This run uses the ASAP7 PDK with modified .lib files. The gates' delay, capacitance and power values were changed, so the results differ from those of the original ASAP7. The other PDK files (.lef, .gds, wire RC) are unchanged.

File: src/rtl/state_step_driver.sv
// Push-button front end for the state register: synchronizes and debounces up/down buttons,
// then emits single-cycle step strobes with hold-to-auto-repeat and a tracked wrap-around state.
module state_step_driver #(
  parameter int unsigned DEBOUNCE_CYCLES = 16,
  parameter int unsigned REPEAT_DELAY    = 64,
  parameter int unsigned REPEAT_PERIOD   = 16,
  parameter int unsigned STATE_MAX       = 7
) (
  input  logic       clk,
  input  logic       rst,
  input  logic       btn_up,
  input  logic       btn_down,
  output logic       UpState,
  output logic       DownState,
  output logic [2:0] state,
  output logic       busy
);

  localparam int unsigned MaxA     = (DEBOUNCE_CYCLES > REPEAT_DELAY) ? DEBOUNCE_CYCLES
                                                                      : REPEAT_DELAY;
  localparam int unsigned MaxParam = (MaxA > REPEAT_PERIOD) ? MaxA : REPEAT_PERIOD;
  localparam int unsigned CntW     = $clog2(MaxParam) + 1;

  localparam logic [CntW-1:0] DebLast  = CntW'(DEBOUNCE_CYCLES - 1);
  localparam logic [CntW-1:0] HoldLast = CntW'(REPEAT_DELAY - 1);
  localparam logic [CntW-1:0] RepLast  = CntW'(REPEAT_PERIOD - 1);
  localparam logic [2:0]      StMax    = 3'(STATE_MAX);

  typedef enum logic [2:0] {
    StIdle,
    StDebPress,
    StHold,
    StRepeat,
    StDebRelease
  } fsm_e;

  fsm_e            fsm_q;
  logic            dir_up_q;
  logic [CntW-1:0] cnt_q;
  logic [1:0]      up_sync_q;
  logic [1:0]      down_sync_q;

  logic up_s, down_s, req_up, req_down, req_match, step;

  always_ff @(posedge clk or negedge rst) begin
    if (!rst) begin
      up_sync_q   <= 2'b00;
      down_sync_q <= 2'b00;
    end else begin
      up_sync_q   <= {up_sync_q[0], btn_up};
      down_sync_q <= {down_sync_q[0], btn_down};
    end
  end

  // Both buttons together decode as no request.
  always_comb begin
    up_s      = up_sync_q[1];
    down_s    = down_sync_q[1];
    req_up    = up_s & ~down_s;
    req_down  = down_s & ~up_s;
    req_match = dir_up_q ? req_up : req_down;
  end

  // A step fires on the terminal count of any pressing phase while the request persists.
  always_comb begin
    step = 1'b0;
    if (req_match) begin
      case (fsm_q)
        StDebPress: step = (cnt_q == DebLast);
        StHold:     step = (cnt_q == HoldLast);
        StRepeat:   step = (cnt_q == RepLast);
        default:    step = 1'b0;
      endcase
    end
  end

  always_ff @(posedge clk or negedge rst) begin
    if (!rst) begin
      fsm_q     <= StIdle;
      dir_up_q  <= 1'b0;
      cnt_q     <= '0;
      UpState   <= 1'b0;
      DownState <= 1'b0;
      state     <= 3'd0;
    end else begin
      UpState   <= step & dir_up_q;
      DownState <= step & ~dir_up_q;
      if (step) begin
        if (dir_up_q) state <= (state == StMax) ? 3'd0 : state + 3'd1;
        else          state <= (state == 3'd0) ? StMax : state - 3'd1;
      end

      case (fsm_q)
        StIdle: begin
          cnt_q <= '0;
          if (req_up || req_down) begin
            dir_up_q <= req_up;
            fsm_q    <= StDebPress;
          end
        end
        StDebPress: begin
          if (!req_match) begin
            fsm_q <= StIdle;
            cnt_q <= '0;
          end else if (step) begin
            fsm_q <= StHold;
            cnt_q <= '0;
          end else begin
            cnt_q <= cnt_q + 1'b1;
          end
        end
        StHold: begin
          if (!req_match) begin
            fsm_q <= StDebRelease;
            cnt_q <= '0;
          end else if (step) begin
            fsm_q <= StRepeat;
            cnt_q <= '0;
          end else begin
            cnt_q <= cnt_q + 1'b1;
          end
        end
        StRepeat: begin
          if (!req_match) begin
            fsm_q <= StDebRelease;
            cnt_q <= '0;
          end else if (step) begin
            cnt_q <= '0;
          end else begin
            cnt_q <= cnt_q + 1'b1;
          end
        end
        StDebRelease: begin
          // Any activity restarts the quiet-time count.
          if (up_s || down_s) begin
            cnt_q <= '0;
          end else if (cnt_q == DebLast) begin
            fsm_q <= StIdle;
            cnt_q <= '0;
          end else begin
            cnt_q <= cnt_q + 1'b1;
          end
        end
        default: begin
          fsm_q <= StIdle;
          cnt_q <= '0;
        end
      endcase
    end
  end

  always_comb busy = (fsm_q != StIdle);

endmodule

File: config.mk
export PLATFORM = asap7
export DESIGN_NAME = state_step_driver
export DESIGN_NICKNAME = d
export VERILOG_FILES = /design/src/rtl/state_step_driver.sv
export SDC_FILE = /design/constraint.sdc
export NUM_CORES = 1
export LEC_CHECK = 0
export BC_NLDM_LIB_FILES = /design/modified/asap7sc7p5t_AO_RVT_FF_nldm_211120.lib /design/modified/asap7sc7p5t_INVBUF_RVT_FF_nldm_220122.lib /design/modified/asap7sc7p5t_OA_RVT_FF_nldm_211120.lib /design/modified/asap7sc7p5t_SIMPLE_RVT_FF_nldm_211120.lib /design/modified/asap7sc7p5t_SEQ_RVT_FF_nldm_220123.lib
export BUFFER_PORTS_ARGS = -buffer_cell BUFx2_ASAP7_75t_R
export CAP_MARGIN = 25
export CELL_PAD_IN_SITES_DETAIL_PLACEMENT = 1
export CELL_PAD_IN_SITES_GLOBAL_PLACEMENT = 2
export CORE_MARGIN = 1
export CORE_UTILIZATION = 30
export CORNER = BC
export CTS_BUF_LIST = BUFx4_ASAP7_75t_R BUFx8_ASAP7_75t_R
export DETAILED_ROUTE_END_ITERATION = 10
export PLACE_DENSITY = 0.74
export SYNTH_ARGS = -nofsm -noshare
export SYNTH_HDL_FRONTEND = slang
export SYNTH_SLANG_ARGS = --single-unit
File: constraint.sdc
# times in ps, capacitances in fF
create_clock -name clk -period 115 [get_ports clk]
set_input_delay 17.25 -clock clk [delete_from_list [all_inputs] [get_ports clk]]
set_output_delay 17.25 -clock clk [all_outputs]
set_load 2 [all_outputs]
File: asap7_excerpts/config.mk
# Excerpt of asap7/config.mk
# The design's config.mk overrides what is set with ?=.
export DONT_USE_CELLS          = *x1p*_ASAP7* *xp*_ASAP7*
export DONT_USE_CELLS          += SDF* ICG*
export PLACE_DENSITY ?= 0.60
export MIN_ROUTING_LAYER       ?= M2
export MIN_CLK_ROUTING_LAYER   ?= M4
export MAX_ROUTING_LAYER       ?= M7
File: asap7_excerpts/tech.lef
# Excerpt of asap7/lef/asap7_tech_1x_201209.lef
LAYER M1
  TYPE ROUTING ;
  DIRECTION VERTICAL ;
  PITCH 0.036 ;
  WIDTH 0.018 ;
END M1
LAYER M2
  TYPE ROUTING ;
  DIRECTION HORIZONTAL ;
  WIDTH 0.018 ;
  PITCH 0.045 0.036 ;
END M2
LAYER M3
  TYPE ROUTING ;
  DIRECTION VERTICAL ;
  PITCH 0.036 ;
  WIDTH 0.018 ;
END M3
LAYER M4
  TYPE ROUTING ;
  DIRECTION HORIZONTAL ;
  PITCH 0.048 ;
  WIDTH 0.024 ;
END M4
LAYER M5
  TYPE ROUTING ;
  DIRECTION VERTICAL ;
  PITCH 0.048 ;
  WIDTH 0.024 ;
END M5
LAYER M6
  TYPE ROUTING ;
  DIRECTION HORIZONTAL ;
  PITCH 0.064 ;
  WIDTH 0.032 ;
END M6
LAYER M7
  TYPE ROUTING ;
  DIRECTION VERTICAL ;
  PITCH 0.064 ;
  WIDTH 0.032 ;
  TYPE ROUTING ;
  DIRECTION VERTICAL ;
END M7
# Excerpt of asap7/lef/asap7sc7p5t_28_R_1x_220121a.lef
SITE asap7sc7p5t
  CLASS CORE ;
  SIZE 0.054 BY 0.270 ;
END asap7sc7p5t
File: asap7_excerpts/setRC.tcl
# Excerpt of asap7/setRC.tcl
# kohm/um and fF/um, for estimates until the routed wires are extracted.
set_layer_rc -layer M2 -resistance 4.62311E-02 -capacitance 1.84542E-01
set_layer_rc -layer M3 -resistance 3.63251E-02 -capacitance 1.53955E-01
set_layer_rc -layer M4 -resistance 2.03083E-02 -capacitance 1.89434E-01
set_layer_rc -layer M5 -resistance 1.93005E-02 -capacitance 1.71593E-01
set_layer_rc -layer M6 -resistance 1.18619E-02 -capacitance 1.76146E-01
set_layer_rc -layer M7 -resistance 1.25311E-02 -capacitance 1.47030E-01
set_wire_rc -signal -resistance 3.23151E-02 -capacitance 1.73323E-01
set_wire_rc -clock -resistance 5.13971E-02 -capacitance 1.44549E-01
File: asap7_excerpts/modified/cells.lib
/* Modified .lib (not the original ASAP7 values) */
/* Excerpt of the modified library that the flow read. It holds, for a selection of cell families,
   the type with the most total area after synthesis of the first run. Some cells of the worst setup
   path after synthesis of the first run are included. Delay tables are given for some arcs of that
   path, cut to the rows and columns near its slews and loads. Further tables are examples, with
   their first few index points only. All files have the units and conditions of the first.
   Everything else is left out. */
/* /design/modified/asap7sc7p5t_AO_RVT_FF_nldm_211120.lib (modified) */
library (asap7sc7p5t_AO_RVT_FF_nldm_211120) {
  delay_model : table_lookup;
  capacitive_load_unit (1,ff);
  leakage_power_unit : "1pW";
  time_unit : "1ps";
  voltage_unit : "1V";
  nom_voltage : 0.77;
  lu_table_template (delay_template_7x7_x1) {
    variable_1 : input_net_transition;
    variable_2 : total_output_net_capacitance;
  }
  cell (AO211x2_ASAP7_75t_R) {
    area : 0.23328;
    leakage_power () {
      value : 167.146;
    }
    pin (Y) {
      direction : output;
      function : "(A1 * A2) + (B) + (C)";
    }
    pin (A1) {
      direction : input;
      capacitance : 0.939098;
      rise_capacitance : 0.924461;
      fall_capacitance : 0.939098;
    }
    pin (A2) {
      direction : input;
      capacitance : 0.889883;
      rise_capacitance : 0.881431;
      fall_capacitance : 0.889883;
    }
    pin (B) {
      direction : input;
      capacitance : 0.849557;
      rise_capacitance : 0.83516;
      fall_capacitance : 0.849557;
    }
    pin (C) {
      direction : input;
      capacitance : 0.887421;
      rise_capacitance : 0.887421;
      fall_capacitance : 0.885533;
    }
  }
  cell (AO21x2_ASAP7_75t_R) {
    area : 0.10206;
    pin (Y) {
      direction : output;
      function : "(A1 * A2) + (B)";
      timing () {
        related_pin : "A2";
        timing_sense : positive_unate;
        timing_type : combinational;
        cell_fall (delay_template_7x7_x1) {
          index_1 ("5, 10");
          index_2 ("1.44, 2.88");
          values ( \
            "10.5426, 12.0998", \
            "11.3786, 12.9363" \
          );
        }
      }
    }
    pin (A1) {
      direction : input;
      capacitance : 0.582457;
      rise_capacitance : 0.582457;
      fall_capacitance : 0.576133;
    }
    pin (A2) {
      direction : input;
      capacitance : 0.597425;
      rise_capacitance : 0.597353;
      fall_capacitance : 0.597425;
    }
    pin (B) {
      direction : input;
      capacitance : 0.597662;
      rise_capacitance : 0.590899;
      fall_capacitance : 0.597662;
    }
  }
}
/* /design/modified/asap7sc7p5t_INVBUF_RVT_FF_nldm_220122.lib (modified) */
library (asap7sc7p5t_INVBUF_RVT_FF_nldm_211120) {
  lu_table_template (delay_template_7x7_x1) {
    variable_1 : input_net_transition;
    variable_2 : total_output_net_capacitance;
  }
  cell (BUFx6f_ASAP7_75t_R) {
    area : 0.1458;
    leakage_power () {
      value : 219.181;
    }
    pin (Y) {
      direction : output;
      function : "A";
      timing () {
        related_pin : "A";
        timing_sense : positive_unate;
        timing_type : combinational;
        cell_fall (delay_template_7x7_x1) {
          index_1 ("10, 20, 40");
          index_2 ("5.76, 11.52, 23.04");
          values ( \
            "12.5866, 14.9058, 18.9816", \
            "15.1911, 17.4678, 21.5413", \
            "18.9756, 21.3578, 25.5192" \
          );
        }
      }
    }
    pin (A) {
      direction : input;
      capacitance : 1.17318;
      rise_capacitance : 1.17318;
      fall_capacitance : 1.17007;
    }
  }
  cell (INVx1_ASAP7_75t_R) {
    area : 0.04374;
    leakage_power () {
      value : 39.1394;
    }
    pin (Y) {
      direction : output;
      function : "!A";
      timing () {
        related_pin : "A";
        timing_sense : negative_unate;
        timing_type : combinational;
        cell_rise (delay_template_7x7_x1) {
          index_1 ("5, 10, 20");
          index_2 ("0.72, 1.44");
          values ( \
            "4.7877, 6.60815", \
            "6.15016, 8.15834", \
            "8.0783, 10.7458" \
          );
        }
      }
    }
    pin (A) {
      direction : input;
      capacitance : 0.60167;
      rise_capacitance : 0.601637;
      fall_capacitance : 0.60167;
    }
  }
}
/* /design/modified/asap7sc7p5t_OA_RVT_FF_nldm_211120.lib (modified) */
library (asap7sc7p5t_OA_RVT_FF_nldm_211120) {
  lu_table_template (delay_template_7x7_x1) {
    variable_1 : input_net_transition;
    variable_2 : total_output_net_capacitance;
  }
  cell (OA211x2_ASAP7_75t_R) {
    area : 0.11664;
    leakage_power () {
      value : 159.311;
    }
    pin (Y) {
      direction : output;
      function : "(A1 * B * C) + (A2 * B * C)";
      timing () {
        related_pin : "A2";
        timing_sense : positive_unate;
        timing_type : combinational;
        cell_fall (delay_template_7x7_x1) {
          index_1 ("5, 10");
          index_2 ("1.44, 2.88");
          values ( \
            "12.6893, 14.2837", \
            "13.4278, 15.0159" \
          );
        }
      }
    }
    pin (A1) {
      direction : input;
      capacitance : 0.584459;
      rise_capacitance : 0.57957;
      fall_capacitance : 0.584459;
    }
    pin (A2) {
      direction : input;
      capacitance : 0.616053;
      rise_capacitance : 0.615672;
      fall_capacitance : 0.616053;
    }
    pin (B) {
      direction : input;
      capacitance : 0.471978;
      rise_capacitance : 0.471978;
      fall_capacitance : 0.464714;
    }
    pin (C) {
      direction : input;
      capacitance : 0.483042;
      rise_capacitance : 0.483042;
      fall_capacitance : 0.474273;
    }
  }
}
/* /design/modified/asap7sc7p5t_SIMPLE_RVT_FF_nldm_211120.lib (modified) */
library (asap7sc7p5t_SIMPLE_RVT_FF_nldm_250407) {
  lu_table_template (delay_template_7x7) {
    variable_1 : input_net_transition;
    variable_2 : total_output_net_capacitance;
  }
  power_lut_template (power_template_7x7) {
    variable_1 : input_transition_time;
    variable_2 : total_output_net_capacitance;
  }
  cell (AND3x1_ASAP7_75t_R) {
    area : 0.08748;
    cell_leakage_power : 105.106;
    leakage_power () {
      value : 105.106;
    }
    pin (Y) {
      direction : output;
      function : "(A * B * C)";
      timing () {
        related_pin : "A";
        timing_sense : positive_unate;
        timing_type : combinational;
        cell_rise (delay_template_7x7) {
          index_1 ("5, 10, 20");
          index_2 ("0.72, 1.44, 2.88");
          values ( \
            "11.0637, 12.8619, 15.9323", \
            "11.9458, 13.7339, 16.7996", \
            "13.6942, 15.4917, 18.567" \
          );
        }
      }
      internal_power () {
        related_pin : "C";
        rise_power (power_template_7x7) {
          index_1 ("5, 10, 20");
          index_2 ("0.72, 1.44");
          values ( \
            "0.340397, 0.349641", \
            "0.33036, 0.339504", \
            "0.321048, 0.32703" \
          );
        }
      }
    }
    pin (A) {
      direction : input;
      capacitance : 0.640256;
      rise_capacitance : 0.639374;
      fall_capacitance : 0.640256;
    }
    pin (B) {
      direction : input;
      capacitance : 0.600198;
      rise_capacitance : 0.600198;
      fall_capacitance : 0.58925;
    }
    pin (C) {
      direction : input;
      capacitance : 0.632509;
      rise_capacitance : 0.632509;
      fall_capacitance : 0.620808;
    }
  }
  cell (NAND2x1_ASAP7_75t_R) {
    area : 0.08748;
    cell_leakage_power : 81.0553;
    leakage_power () {
      value : 81.0553;
    }
    pin (Y) {
      direction : output;
      function : "(!A) + (!B)";
      timing () {
        related_pin : "A";
        timing_sense : negative_unate;
        timing_type : combinational;
        cell_rise (delay_template_7x7) {
          index_1 ("5, 10, 20");
          index_2 ("0.72, 1.44");
          values ( \
            "5.73866, 7.22033", \
            "6.95155, 8.44207", \
            "9.09778, 10.8713" \
          );
        }
      }
    }
    pin (A) {
      direction : input;
      capacitance : 0.798445;
      rise_capacitance : 0.798445;
      fall_capacitance : 0.773529;
    }
    pin (B) {
      direction : input;
      capacitance : 0.799607;
      rise_capacitance : 0.798416;
      fall_capacitance : 0.799607;
    }
  }
  cell (NOR2x1_ASAP7_75t_R) {
    area : 0.08748;
    cell_leakage_power : 37.6158;
    leakage_power () {
      value : 37.6158;
    }
    pin (Y) {
      direction : output;
      function : "(!A * !B)";
      timing () {
        related_pin : "A";
        timing_sense : negative_unate;
        timing_type : combinational;
        cell_rise (delay_template_7x7) {
          index_1 ("5, 10");
          index_2 ("0.72, 1.44");
          values ( \
            "5.69748, 7.28375", \
            "6.72087, 8.35777" \
          );
        }
      }
    }
    pin (A) {
      direction : input;
      capacitance : 0.99139;
      rise_capacitance : 0.958003;
      fall_capacitance : 0.99139;
    }
    pin (B) {
      direction : input;
      capacitance : 1.00481;
      rise_capacitance : 1.00481;
      fall_capacitance : 1.00303;
    }
  }
  cell (OR3x1_ASAP7_75t_R) {
    area : 0.08748;
    cell_leakage_power : 73.5348;
    leakage_power () {
      value : 73.5348;
    }
    pin (Y) {
      direction : output;
      function : "(A) + (B) + (C)";
      timing () {
        related_pin : "C";
        timing_sense : positive_unate;
        timing_type : combinational;
        cell_fall (delay_template_7x7) {
          index_1 ("5, 10");
          index_2 ("0.72, 1.44, 2.88");
          values ( \
            "16.5884, 18.7448, 22.3226", \
            "17.3313, 19.4868, 23.0637" \
          );
        }
      }
    }
    pin (A) {
      direction : input;
      capacitance : 0.68638;
      rise_capacitance : 0.68638;
      fall_capacitance : 0.68509;
    }
    pin (B) {
      direction : input;
      capacitance : 0.643846;
      rise_capacitance : 0.631533;
      fall_capacitance : 0.643846;
    }
    pin (C) {
      direction : input;
      capacitance : 0.678581;
      rise_capacitance : 0.664821;
      fall_capacitance : 0.678581;
    }
  }
  cell (OR4x1_ASAP7_75t_R) {
    area : 0.10206;
    pin (Y) {
      direction : output;
      function : "(A) + (B) + (C) + (D)";
      timing () {
        related_pin : "A";
        timing_sense : positive_unate;
        timing_type : combinational;
        cell_fall (delay_template_7x7) {
          index_1 ("5, 10");
          index_2 ("0.72, 1.44");
          values ( \
            "18.2278, 20.6427", \
            "19.1092, 21.5274" \
          );
        }
      }
    }
    pin (A) {
      direction : input;
      capacitance : 0.689777;
      rise_capacitance : 0.689777;
      fall_capacitance : 0.688149;
    }
    pin (B) {
      direction : input;
      capacitance : 0.644327;
      rise_capacitance : 0.632251;
      fall_capacitance : 0.644327;
    }
    pin (C) {
      direction : input;
      capacitance : 0.642951;
      rise_capacitance : 0.629649;
      fall_capacitance : 0.642951;
    }
    pin (D) {
      direction : input;
      capacitance : 0.661965;
      rise_capacitance : 0.647504;
      fall_capacitance : 0.661965;
    }
  }
  cell (TIEHIx1_ASAP7_75t_R) {
    area : 0.04374;
    cell_leakage_power : 1.20214;
    leakage_power () {
      value : 1.20214;
    }
    pin (H) {
      direction : output;
      function : "1";
    }
  }
  cell (XNOR2x2_ASAP7_75t_R) {
    area : 0.16038;
    cell_leakage_power : 216.111;
    leakage_power () {
      value : 216.111;
    }
    pin (Y) {
      direction : output;
      function : "(A * B) + (!A * !B)";
      timing () {
        related_pin : "A";
        timing_sense : non_unate;
        timing_type : combinational;
        cell_rise (delay_template_7x7) {
          index_1 ("5, 10, 20");
          index_2 ("1.44, 2.88");
          values ( \
            "19.6985, 21.8526", \
            "20.7962, 22.9553", \
            "22.7173, 24.8737" \
          );
        }
      }
      internal_power () {
        related_pin : "B";
        rise_power (power_template_7x7) {
          index_1 ("5, 10, 20");
          index_2 ("1.44, 2.88, 5.76");
          values ( \
            "1.19157, 1.21038, 1.22634", \
            "1.18019, 1.19787, 1.2148", \
            "1.17329, 1.19132, 1.20841" \
          );
        }
      }
    }
    pin (A) {
      direction : input;
      capacitance : 1.07142;
      rise_capacitance : 1.06507;
      fall_capacitance : 1.07142;
    }
    pin (B) {
      direction : input;
      capacitance : 1.0042;
      rise_capacitance : 1.0042;
      fall_capacitance : 0.909035;
    }
  }
}
/* /design/modified/asap7sc7p5t_SEQ_RVT_FF_nldm_220123.lib (modified) */
library (asap7sc7p5t_SEQ_RVT_FF_nldm_220123) {
  lu_table_template (delay_template_7x7) {
    variable_1 : input_net_transition;
    variable_2 : total_output_net_capacitance;
  }
  power_lut_template (passive_power_template_7x1) {
    variable_1 : input_transition_time;
  }
  cell (DFFASRHQNx1_ASAP7_75t_R) {
    area : 0.37908;
    leakage_power () {
      value : 162.07;
    }
    pin (QN) {
      direction : output;
      function : "IQN";
      timing () {
        related_pin : "CLK";
        timing_sense : non_unate;
        timing_type : rising_edge;
        cell_fall (delay_template_7x7) {
          index_1 ("5, 10");
          index_2 ("1.44, 2.88, 5.76");
          values ( \
            "26.2865, 30.3918, 36.6534", \
            "27.2856, 31.3914, 37.6512" \
          );
        }
      }
    }
    pin (CLK) {
      direction : input;
      capacitance : 0.503152;
      rise_capacitance : 0.503152;
      fall_capacitance : 0.502958;
      internal_power () {
        when : "(!D * !RESETN * !SETN * !QN)";
        rise_power (passive_power_template_7x1) {
          index_1 ("5, 10");
          values ( \
            "0.36795, 0.362626" \
          );
        }
      }
    }
    pin (D) {
      direction : input;
      capacitance : 0.623429;
      rise_capacitance : 0.623429;
      fall_capacitance : 0.620511;
    }
    pin (RESETN) {
      direction : input;
      capacitance : 0.802909;
      rise_capacitance : 0.802909;
      fall_capacitance : 0.800303;
    }
    pin (SETN) {
      direction : input;
      capacitance : 1.16446;
      rise_capacitance : 1.16211;
      fall_capacitance : 1.16446;
    }
    ff (IQN,IQNN) {
      clear : "!SETN";
      clocked_on : "CLK";
      next_state : "!D";
      preset : "!RESETN";
    }
  }
}
# results with the modified .lib
; Use of the excerpt's cells after synthesis of the first run
[synth_cells_by_type]
columns = cell, count, area_um2
row1 = DFFASRHQNx1, 20, 7.582
row2 = AND3x1, 11, 0.962
row3 = XNOR2x2, 5, 0.802
row4 = INVx1, 18, 0.787
row5 = OA211x2, 6, 0.700
row6 = NAND2x1, 6, 0.525
row7 = AO211x2, 2, 0.467
row8 = OR3x1, 4, 0.350
row9 = OR4x1, 3, 0.306
row10 = NOR2x1, 2, 0.175
row11 = BUFx6f, 1, 0.146
row12 = AO21x2, 1, 0.102
row13 = TIEHIx1, 1, 0.044
row14 = other types (12), 27, 2.916
row15 = all cells, 107, 15.863

; Cell delays on the worst setup path before layout of the first run
; No wires, ideal clock.
[synth_launch]
path_kind = register to register
launch_clock_arrival_ps = 0.0
[synth_arcs]
columns = cell, arc, edges, input_slew_ps, fanout, output_load_fF, cell_delay_ps
row1 = DFFASRHQNx1, CLK to QN, rise to fall, 0.0, 5, 4.09, 32.0
row2 = OR4x1, C to Y, fall to fall, 21.2, 1, 1.17, 24.9
row3 = BUFx6f, A to Y, fall to fall, 10.3, 8, 6.71, 13.1
row4 = OR3x1, C to Y, fall to fall, 7.7, 2, 1.02, 17.9
row5 = OA211x2, A2 to Y, fall to fall, 8.5, 3, 2.40, 14.3
row6 = OR4x1, A to Y, fall to fall, 7.8, 1, 0.60, 18.3
row7 = AO21x2, A2 to Y, fall to fall, 7.8, 1, 0.62, 10.1
[synth_capture]
arrival_time_ps = 130.6
required_time_ps = 112.0
setup_slack_ps = -18.6

# results with the modified .lib
==> metrics.txt, run 1 <==
run status finished with violations; violated checks setup timing; sequential standard cell area 7.58 µm²; post-layout worst setup margin -11.8 ps; overall die area 86.0 µm²; Slew headroom 82.2%; clock tree from TritonCTS done; x dimension of the die 9.27 µm; count of standard-cell rows 26; Antenna Diode Count 0; Routability Congestion 0.497; Clock Skew 1.67 ps; reg2reg end fsm_q[1]$_DFFE_PN0P_; insertion delay to the later sink of the worst-skew pair 32 ps; area of all placed cells without fillers 22.6 µm²; post-synthesis register bit count 20; DR pass1 iterations 2; ratio of cells with drive above 1 in the final layout 47.1%; pin count of the biggest net entering global routing 21; number of buffer and inverter instances along the worst setup path 0; type of the worst setup path register to register; total global routing track utilization 4.88%; total design power 0.000681 W; Worst Hold Path EP down_sync_q[0]$_DFF_PN0_; most frequent cells in the layout BUFx3, DFFASRHQNx1, TIEHIx1; max-cap violations 0; final non-filler cell total 224; number of sinks on the clock net 20; number of fill cells in the layout 343; reg-to-reg setup timing slack -12 ps; CP Data Arrival Time 157 ps; class of the tightest hold or removal check input port to register; launch point of the worst hold path btn_down; number of nets in the final layout 178; RSZ-0062 raised after global routing true; maximum fanout count along the critical path 5; number of routed nets with antenna violations 0; R2R cell count 5; Synth async-reset ratio 100%; average routed wire per standard cell 1.41 µm; Critical R2R Launch cnt_q[3]$_DFF_PN0_; IR Drop Worst-Case VDD 5260 µV; Buffers on Ports 9; cell area after synthesis 15.9 µm²; mean cell area of the mapped netlist 0.148 µm²; count of vias placed by the detailed router 1180; vias in the first global route 1188; worst slack, placed -13.4 ps; final routed DRC violation total 0; Worst Path Required 145 ps; dpl cell area 20.8 µm²; DR vias/cell 5.27; Tmin final 127 ps; sum of overflow across all layers after global routing 0; height of the die 9.27 µm; Seq/Total Area, Yosys 47.8%; Final setup violation count 13; first-pass GRT wire length 534 µm; Area Overhead vs Synth 42.6%; number of placed cells counting well taps 208; synth warn 1; combined area of the multi-input logic cells 7.49 µm²; number of cells produced by synthesis 107; final number of hold-violating endpoints 0; list of cells traversed by the critical path OR4x2 > OR3x1 > OA211x2 > OR4x1 > AO21x2; CTS Root Cell BUFx4; Clk pin slew, worst setup/hold paths 14 ps; IO Count 10; launching element type of the critical path register; Critical Path End Type register; violation count after the first detailed-route iteration 21; H-tree depth 1; most common cell after layout, fill and taps aside BUFx3; final cycle utilization of the critical path 110%; Core Footprint 50.8 µm²; CTS Buf Count 3; effective utilization at floorplan 31.2%; HPWL reported at the end of detailed placement 245 µm; dominant register cell in the synthesized netlist DFFASRHQNx1; Critical Path Max Stage Delay 32 ps; Slew Viols, Final 0; leakage power 14.1 nW; critical-path cell with the highest stage delay OR4x2; maximum operating frequency 7.89 GHz; power density over the cells 30100 mW/mm²; largest delay contributor family on the critical path simple AND/OR/NAND/NOR gates; unique cell type count in the Yosys netlist 25; Clock Path Buffers 2; worst hold stages 3; final WL 315 µm; transition time at the pin with the least slew margin 57.0 ps
## timing repair
action,4_1_cts,5_1_grt
hold endpoints to repair,22,0
setup endpoints to repair,9,14
pin swaps,6,5
resized for setup,7,5
setup buffers,6,3
hold buffers,5,0
## state kept, by name (all words and copies together), names as in the netlist
signal	flops
dir_up_q	1
fsm_q	3
DownState	1
up_sync_q	2
state	3
down_sync_q	2
UpState	1
cnt_q	7
## worst max-delay path by stage
| stage | end | cells after the start | start | slack, ps |
|---|---|---|---|---|
| final | fsm_q[1]$_DFFE_PN0P_ | 5 | cnt_q[3]$_DFF_PN0_ | -12 |
| after global routing | fsm_q[1]$_DFFE_PN0P_ | 5 | cnt_q[3]$_DFF_PN0_ | -15 |
| after detailed placement | fsm_q[1]$_DFFE_PN0P_ | 5 | cnt_q[3]$_DFF_PN0_ | -13 |
| after floorplan | fsm_q[1]$_DFFE_PN0P_ | 6 | cnt_q[0]$_DFF_PN0_ | -17 |
| after CTS | fsm_q[1]$_DFFE_PN0P_ | 5 | cnt_q[0]$_DFF_PN0_ | -11 |
| after global placement | fsm_q[1]$_DFFE_PN0P_ | 5 | cnt_q[0]$_DFF_PN0_ | -11 |
## through the flow
step	hold WS, ps	setup TNS, ps	util (%)
2_1_floorplan	6.26	-67.8	-
3_3_place_gp	19.9	-26.8	41.0
3_5_place_dp	20.0	-36.3	41.0
4_1_cts	4.61	-81.3	43.5
5_1_grt	4.42	-116	44.5
6_report	5.21	-83.9	44.5
## report_power, final
part | switching (W) | internal (W) | total (W)
combinational | 0.000156 | 0.000181 | 0.000337
clock | 0.0000760 | 0.0000417 | 0.000118
sequential | 0.0000126 | 0.000214 | 0.000227
total | 0.000245 | 0.000436 | 0.000681
## kinds of logic after synthesis
logic type	share of synthesized area [%]
XOR/XNOR	7.08
other	0.276
AO/OA/AOI/OAI	16.4
buffers and inverters	6.34
flip-flops	47.8
AND/OR/NAND/NOR	22.2
## tightest hold or removal path: stages
cell,delay (ps)
BUFx2,9
BUFx2,10
BUFx2,10
## area by class of cell
| cell class | instances | area share (%) |
|---|---|---|
| tap | 52 | 6.70 |
| multi-input combinational | 66 | 33.1 |
| sequential | 20 | 33.5 |
| clock buffer | 3 | 1.35 |
| inverter | 18 | 3.61 |
| timing repair buffer | 45 | 17.8 |
| tie | 20 | 3.87 |
## metal layers
metal  wire (µm)  part of all wire [%]  track usage (%)
M7             0                     0                0
M5             5                   1.6             1.78
M3           165                    52             10.1
M4            19                   6.0             1.46
M6             0                     0                0
M2           124                    39             10.4
## synth_stat cells (3+ instances only)
master / n / share of area (%)
NAND2x1: 6 / 3.3
DFFASRHQNx1: 20 / 48
AO21x1: 4 / 2.2
OA211x2: 6 / 4.4
INVx1: 18 / 5.0
OR3x1: 4 / 2.2
XNOR2x2: 5 / 5.1
OA21x2: 3 / 1.9
AND2x2: 6 / 3.3
AND3x1: 11 / 6.1
OR4x1: 3 / 1.9
Note: power is estimated with default switching activity, not from simulation.
==> inputs of run 2 (changes only) <==
--- a/config.mk
+++ b/config.mk
@@ -11,11 +11,11 @@
 export CELL_PAD_IN_SITES_DETAIL_PLACEMENT = 1
 export CELL_PAD_IN_SITES_GLOBAL_PLACEMENT = 2
 export CORE_MARGIN = 1
-export CORE_UTILIZATION = 30
+export CORE_UTILIZATION = 35
 export CORNER = BC
 export CTS_BUF_LIST = BUFx4_ASAP7_75t_R BUFx8_ASAP7_75t_R
 export DETAILED_ROUTE_END_ITERATION = 10
-export PLACE_DENSITY = 0.74
+export PLACE_DENSITY = 0.83
 export SYNTH_ARGS = -nofsm -noshare
 export SYNTH_HDL_FRONTEND = slang
 export SYNTH_SLANG_ARGS = --single-unit
# results with the modified .lib
==> metrics.txt, run 2 (synthesized netlist as in run 1, its figures left out) <==
number of routed nets with antenna violations 0 (unchanged); ratio of cells with drive above 1 in the final layout 47.7% (+0.58 points); insertion delay to the later sink of the worst-skew pair 33 ps (+2 ps); Final setup violation count 13 (unchanged); vias in the first global route 1142 (-3.9%); count of standard-cell rows 24 (-7.7%); overall die area 76.2 µm² (-11%); transition time at the pin with the least slew margin 55.9 ps (-1.16 ps); max-cap violations 0 (unchanged); average routed wire per standard cell 1.41 µm (+0.20%); final cycle utilization of the critical path 112% (+1.9 points); IR Drop Worst-Case VDD 6350 µV (+21%); violation count after the first detailed-route iteration 8 (-62%); CTS Root Cell BUFx4; number of nets in the final layout 177 (-0.56%); DR pass1 iterations 2 (unchanged); total global routing track utilization 5.14% (+0.27 points); CTS Buf Count 3 (unchanged); Clock Skew 2.34 ps (+0.662 ps); biggest registers after layout cnt_q x7, fsm_q x3, state x3; final routed DRC violation total 0 (unchanged); final number of hold-violating endpoints 0 (unchanged); H-tree depth 1 (unchanged); maximum operating frequency 7.76 GHz (-1.7%); Core Footprint 43.4 µm² (-15%); Clock Path Buffers 2 (unchanged); Clk pin slew, worst setup/hold paths 17 ps (+3 ps); Tmin final 129 ps (+2.14 ps); class of the tightest hold or removal check input port to register; most frequent cells in the layout BUFx3, DFFASRHQNx1, TIEHIx1; first-pass GRT wire length 506 µm (-5.2%); x dimension of the die 8.73 µm (-5.8%); worst slack, placed -13.0 ps (+0.455 ps); Biggest register cnt_q; run status finished with violations; Area Overhead vs Synth 44.2%; final WL 310 µm (-1.6%); count of vias placed by the detailed router 1159 (-1.8%); most common cell after layout, fill and taps aside BUFx3; Buffers on Ports 9 (unchanged); type of the worst setup path register to register; DR vias/cell 5.27 (about the same); effective utilization at floorplan 36.6% (+5.3 points); Critical Path End Type register; IO Count 10 (unchanged); Antenna Diode Count 0 (unchanged); maximum fanout count along the critical path 4 (-1); Slew Viols, Final 0 (unchanged); sum of overflow across all layers after global routing 0 (unchanged); clock tree from TritonCTS done; height of the die 8.73 µm (-5.8%); RSZ-0062 raised after global routing true; pin count of the biggest net entering global routing 21 (unchanged); launching element type of the critical path register; Slew headroom 82.5% (+0.36 points); violated checks setup timing; flip-flop count of the largest register after layout 7 (unchanged); leakage power 14.9 nW (+5.5%); CP Data Arrival Time 154 ps (-3 ps); Worst Hold Slack 3.35 ps (-1.86 ps); power density over the cells 31600 mW/mm² (+5.0%); Routability Congestion 0.479 (-3.5%); Worst Path Required 140 ps (-5 ps); post-layout worst setup margin -13.9 ps (-2.14 ps); number of sinks on the clock net 20 (unchanged); HPWL reported at the end of detailed placement 219 µm (-10%)
-- run 2: path summary, 6_finish.rpt --
| path | startpoint | endpoint | slack (ps) | cells after the start |
|---|---|---|---|---|
| hold reg to reg | up_sync_q[0]$_DFF_PN0_ | up_sync_q[1]$_DFF_PN0_ | 21 | 1 |
| setup reg to reg | cnt_q[1]$_DFF_PN0_ | cnt_q[6]$_DFF_PN0_ | -14 | 5 |
| max in group asynchronous | rst | cnt_q[6]$_DFF_PN0_ | 99 | 2 |
| hold / removal | btn_up | up_sync_q[0]$_DFF_PN0_ | 3 | 3 |
| min in group asynchronous | rst | cnt_q[0]$_DFF_PN0_ | 5 | 2 |
| setup / recovery | cnt_q[1]$_DFF_PN0_ | cnt_q[6]$_DFF_PN0_ | -14 | 5 |
-- run 2: cell type report --
class / instances / area (µm²)
clock buffers: 3 / 0.306
clock inverters: 1 / 0.0875
tie cells: 20 / 0.875
inverters: 18 / 0.860
flip-flops and latches: 20 / 7.58
well taps: 48 / 1.40
repair buffers: 44 / 4.13
multi-input cells: 66 / 7.64
fillers: 315 / 20.5
-- run 2: layer usage --
layer  global-route usage, %  vias up  wire, µm
M5                      1.35        0         4
M4                      1.18        7        10
M2                      10.7      657       123
M6                         0        0         0
M1                         -      471         -
M3                      11.4       24       172
M7                         0        -         0
-- run 2: worst max-delay path: stages (launching register included) --
cell	delay, ps
DFFASRHQNx1	29
OR4x1	30
BUFx3	14
OR3x1	18
XNOR2x2	20
AND2x2	9
-- run 2: power by group --
part	internal (W)	switching, W
registers	0.000214	0.0000125
clock network	0.0000464	0.0000907
logic	0.000197	0.000163
-- run 2: repair_timing --
action | in CTS | in global routing
gates resized for setup | 8 | 10
endpoints found under the hold margin | 22 | 0
pin swaps | 10 | 9
setup buffers | 4 | 7
hold buffers | 5 | 0
endpoints found under the setup margin | 8 | 15
-- run 2: stage by stage --
step | util, % | instances | TNS, ps | total power, W | area [µm²]
after global placement | 46.9 | 200 | -45.7 | 0.000478 | 20.4
after global routing | 52.7 | 220 | -162 | 0.000746 | 22.9
after CTS | 50.3 | 213 | -102 | 0.000654 | 21.8
after detailed placement | 46.9 | 200 | -57.3 | 0.000482 | 20.4
final | 52.7 | 220 | -120 | 0.000723 | 22.9
after floorplan | - | 126 | -67.8 | 0.000416 | 16.7
==> inputs of run 3 (changes only) <==
--- a/config.mk
+++ b/config.mk
@@ -13,7 +13,6 @@
 export CORE_MARGIN = 1
 export CORE_UTILIZATION = 35
 export CORNER = BC
-export CTS_BUF_LIST = BUFx4_ASAP7_75t_R BUFx8_ASAP7_75t_R
 export DETAILED_ROUTE_END_ITERATION = 10
 export PLACE_DENSITY = 0.83
 export SYNTH_ARGS = -nofsm -noshare
# results with the modified .lib
==> metrics.txt, run 3 (synthesized netlist as in run 1, its figures left out) <==
flip-flop count of the largest register after layout 7 (unchanged); RSZ-0062 raised after global routing true; number of buffer and inverter instances along the worst setup path 1 (unchanged); IO Count 10 (unchanged); final-layout setup total negative slack -114 ps (+6.19 ps); leakage power 14.4 nW (-3.2%); most common cell after layout, fill and taps aside BUFx3; run status finished with violations; portion of total power attributed to combinational logic 50.4% (+0.6 points); switching part of the total 37.8% (+1.0 points); critical-path cell with the highest stage delay DFFASRHQNx1; vias in the first global route 1142 (unchanged); Biggest register cnt_q; Area Overhead vs Synth 42.1%; first-pass GRT wire length 493 µm (-2.6%); share of power burned in registers 32.5% (+1.2 points); Clock Skew 2.33 ps (-0.00765 ps); max-cap violations 0 (unchanged); DR vias/cell 5.43 (+3.1%); count of standard-cell rows 24 (unchanged); CTS Root Cell BUFx2; final non-filler cell total 219 (-0.45%); Slew headroom 82.7% (+0.21 points); post-layout worst setup margin -12.7 ps (+1.20 ps); internal portion of total power 0.000430 W (-5.8%); final WL 300 µm (-3.2%); total global routing track utilization 5.08% (-0.065 points); maximum fanout count along the critical path 4 (unchanged); Critical Path Max Stage Delay 30 ps (about the same); Final setup violation count 15 (+2); class of the tightest hold or removal check input port to register; number of placed cells counting well taps 200 (unchanged); Routability Congestion 0.479 (unchanged); Core Footprint 43.4 µm² (unchanged); wire length on M2 116 µm (-5.7%); Worst Path Required 138 ps (-2 ps); transition time at the pin with the least slew margin 55.2 ps (-0.668 ps); DR pass1 iterations 2 (unchanged); Antenna Diode Count 0 (unchanged); critical path launch point cnt_q[1]$_DFF_PN0_; most frequent cells in the layout BUFx3, DFFASRHQNx1, TIEHIx1; pin count of the biggest net entering global routing 21 (unchanged); number of sinks on the clock net 20 (unchanged); DR WL M4 11 µm (+10%); IR Drop Worst-Case VDD 5520 µV (-13%); launching element type of the critical path register; overall die area 76.2 µm² (unchanged); net switching power figure 0.000262 W (-1.6%); biggest registers after layout cnt_q x7, fsm_q x3, state x3; type of the worst setup path register to register; effective utilization at floorplan 36.6% (unchanged); H-tree depth 1 (unchanged); Clk pin slew, worst setup/hold paths 23 ps (+7 ps); largest delay contributor family on the critical path simple AND/OR/NAND/NOR gates; list of cells traversed by the critical path OR4x1 > BUFx3 > OR3x1 > XNOR2x2 > AND2x2; violation count after the first detailed-route iteration 13 (+5); maximum operating frequency 7.83 GHz (+0.94%); final number of hold-violating endpoints 0 (unchanged); final routed DRC violation total 0 (unchanged); average routed wire per standard cell 1.37 µm (-2.8%); Critical Path End Type register; x dimension of the die 8.73 µm (unchanged); number of routed nets with antenna violations 0 (unchanged); Tmin final 128 ps (-1.20 ps); sum of overflow across all layers after global routing 0 (unchanged); power density over the cells 30700 mW/mm² (-2.8%); height of the die 8.73 µm (unchanged); CP Data Arrival Time 150 ps (-4 ps); HPWL reported at the end of detailed placement 219 µm (unchanged); count of vias placed by the detailed router 1189 (+2.6%); final cycle utilization of the critical path 111% (-1.0 points); Slew Viols, Final 0 (unchanged); Clock Path Buffers 2 (unchanged); clock tree from TritonCTS done; M3 layer wire length in the routed design 162 µm (-5.8%); share of the core filled with cells in the final layout 51.9% (-0.77 points); Critical R2R Launch cnt_q[1]$_DFF_PN0_; ratio of cells with drive above 1 in the final layout 47.4% (-0.31 points); launch point of the worst hold path btn_down; Buffers on Ports 9 (unchanged); violated checks setup timing; part of the power in the clock network 17.1% (-1.9 points); number of nets in the final layout 176 (-0.56%); insertion delay to the later sink of the worst-skew pair 29 ps (-4 ps); CTS Buf Count 3 (unchanged)
run 3: path summary, 6_finish.rpt:
path                                       endpoint  slack (ps)  cells after the start
max in group asynchronous        cnt_q[5]$_DFF_PN0_          96                      2
setup reg to reg                 cnt_q[6]$_DFF_PN0_         -13                      5
hold / removal             down_sync_q[0]$_DFF_PN0_           7                      3
hold reg to reg              up_sync_q[1]$_DFF_PN0_          21                      1
setup / recovery                 cnt_q[6]$_DFF_PN0_         -13                      5
min in group asynchronous  down_sync_q[1]$_DFF_PN0_           7                      2
run 3: layer usage:
layer | share of wire [%] | GRT usage [%] | vias up
M1 | - | - | 469
M2 | 39 | 10.3 | 679
M3 | 54 | 10.8 | 29
M4 | 3.7 | 1.34 | 12
M5 | 3.0 | 2.13 | 0
M6 | 0 | 0 | 0
M7 | 0 | 0 | -
run 3: through the flow:
stage	instance area [µm²]	total power (W)	hold slack [ps]	setup slack [ps]
2_1_floorplan	16.7	0.000416	6.26	-17.2
3_3_place_gp	20.4	0.000478	20.0	-11.2
3_5_place_dp	20.4	0.000482	19.9	-13.0
4_1_cts	21.8	0.000652	5.99	-12.9
5_1_grt	22.5	0.000717	5.04	-15.1
6_report	22.5	0.000692	6.63	-12.7
run 3: worst register-to-register path, stage delays in order, from the launching register on:
cell and delay, ps:
DFFASRHQNx1 30, OR4x1 29, BUFx3 14, OR3x1 18, XNOR2x2 20, AND2x2 9
run 3: cell type report:
| type | count | area [µm²] |
|---|---|---|
| clock inverter | 1 | 0.0875 |
| multi-input combinational | 66 | 7.64 |
| fill | 311 | 20.8 |
| tie | 20 | 0.875 |
| inverter | 18 | 0.846 |
| sequential | 20 | 7.58 |
| clock buffer | 3 | 0.219 |
| timing repair buffer | 43 | 3.89 |
| tap | 48 | 1.40 |
run 3: what timing repair did:
item                                    4_1_cts  5_1_grt
endpoints found under the setup margin        9       15
resized for setup                            10        5
setup buffers                                 3        7
hold endpoints to repair                     22        0
hold buffers                                  5        0
pin swaps                                     7        6
run 3: power groups by stage:
stage / sequential (W) / clock [W] / combinational, W
final: 0.000225 / 0.000118 / 0.000349
after global routing: 0.000227 / 0.000126 / 0.000365
after CTS: 0.000225 / 0.000121 / 0.000306
after detailed placement: 0.000232 / 0 / 0.000251
after global placement: 0.000231 / 0 / 0.000247
after floorplan: 0.000243 / 0 / 0.000173
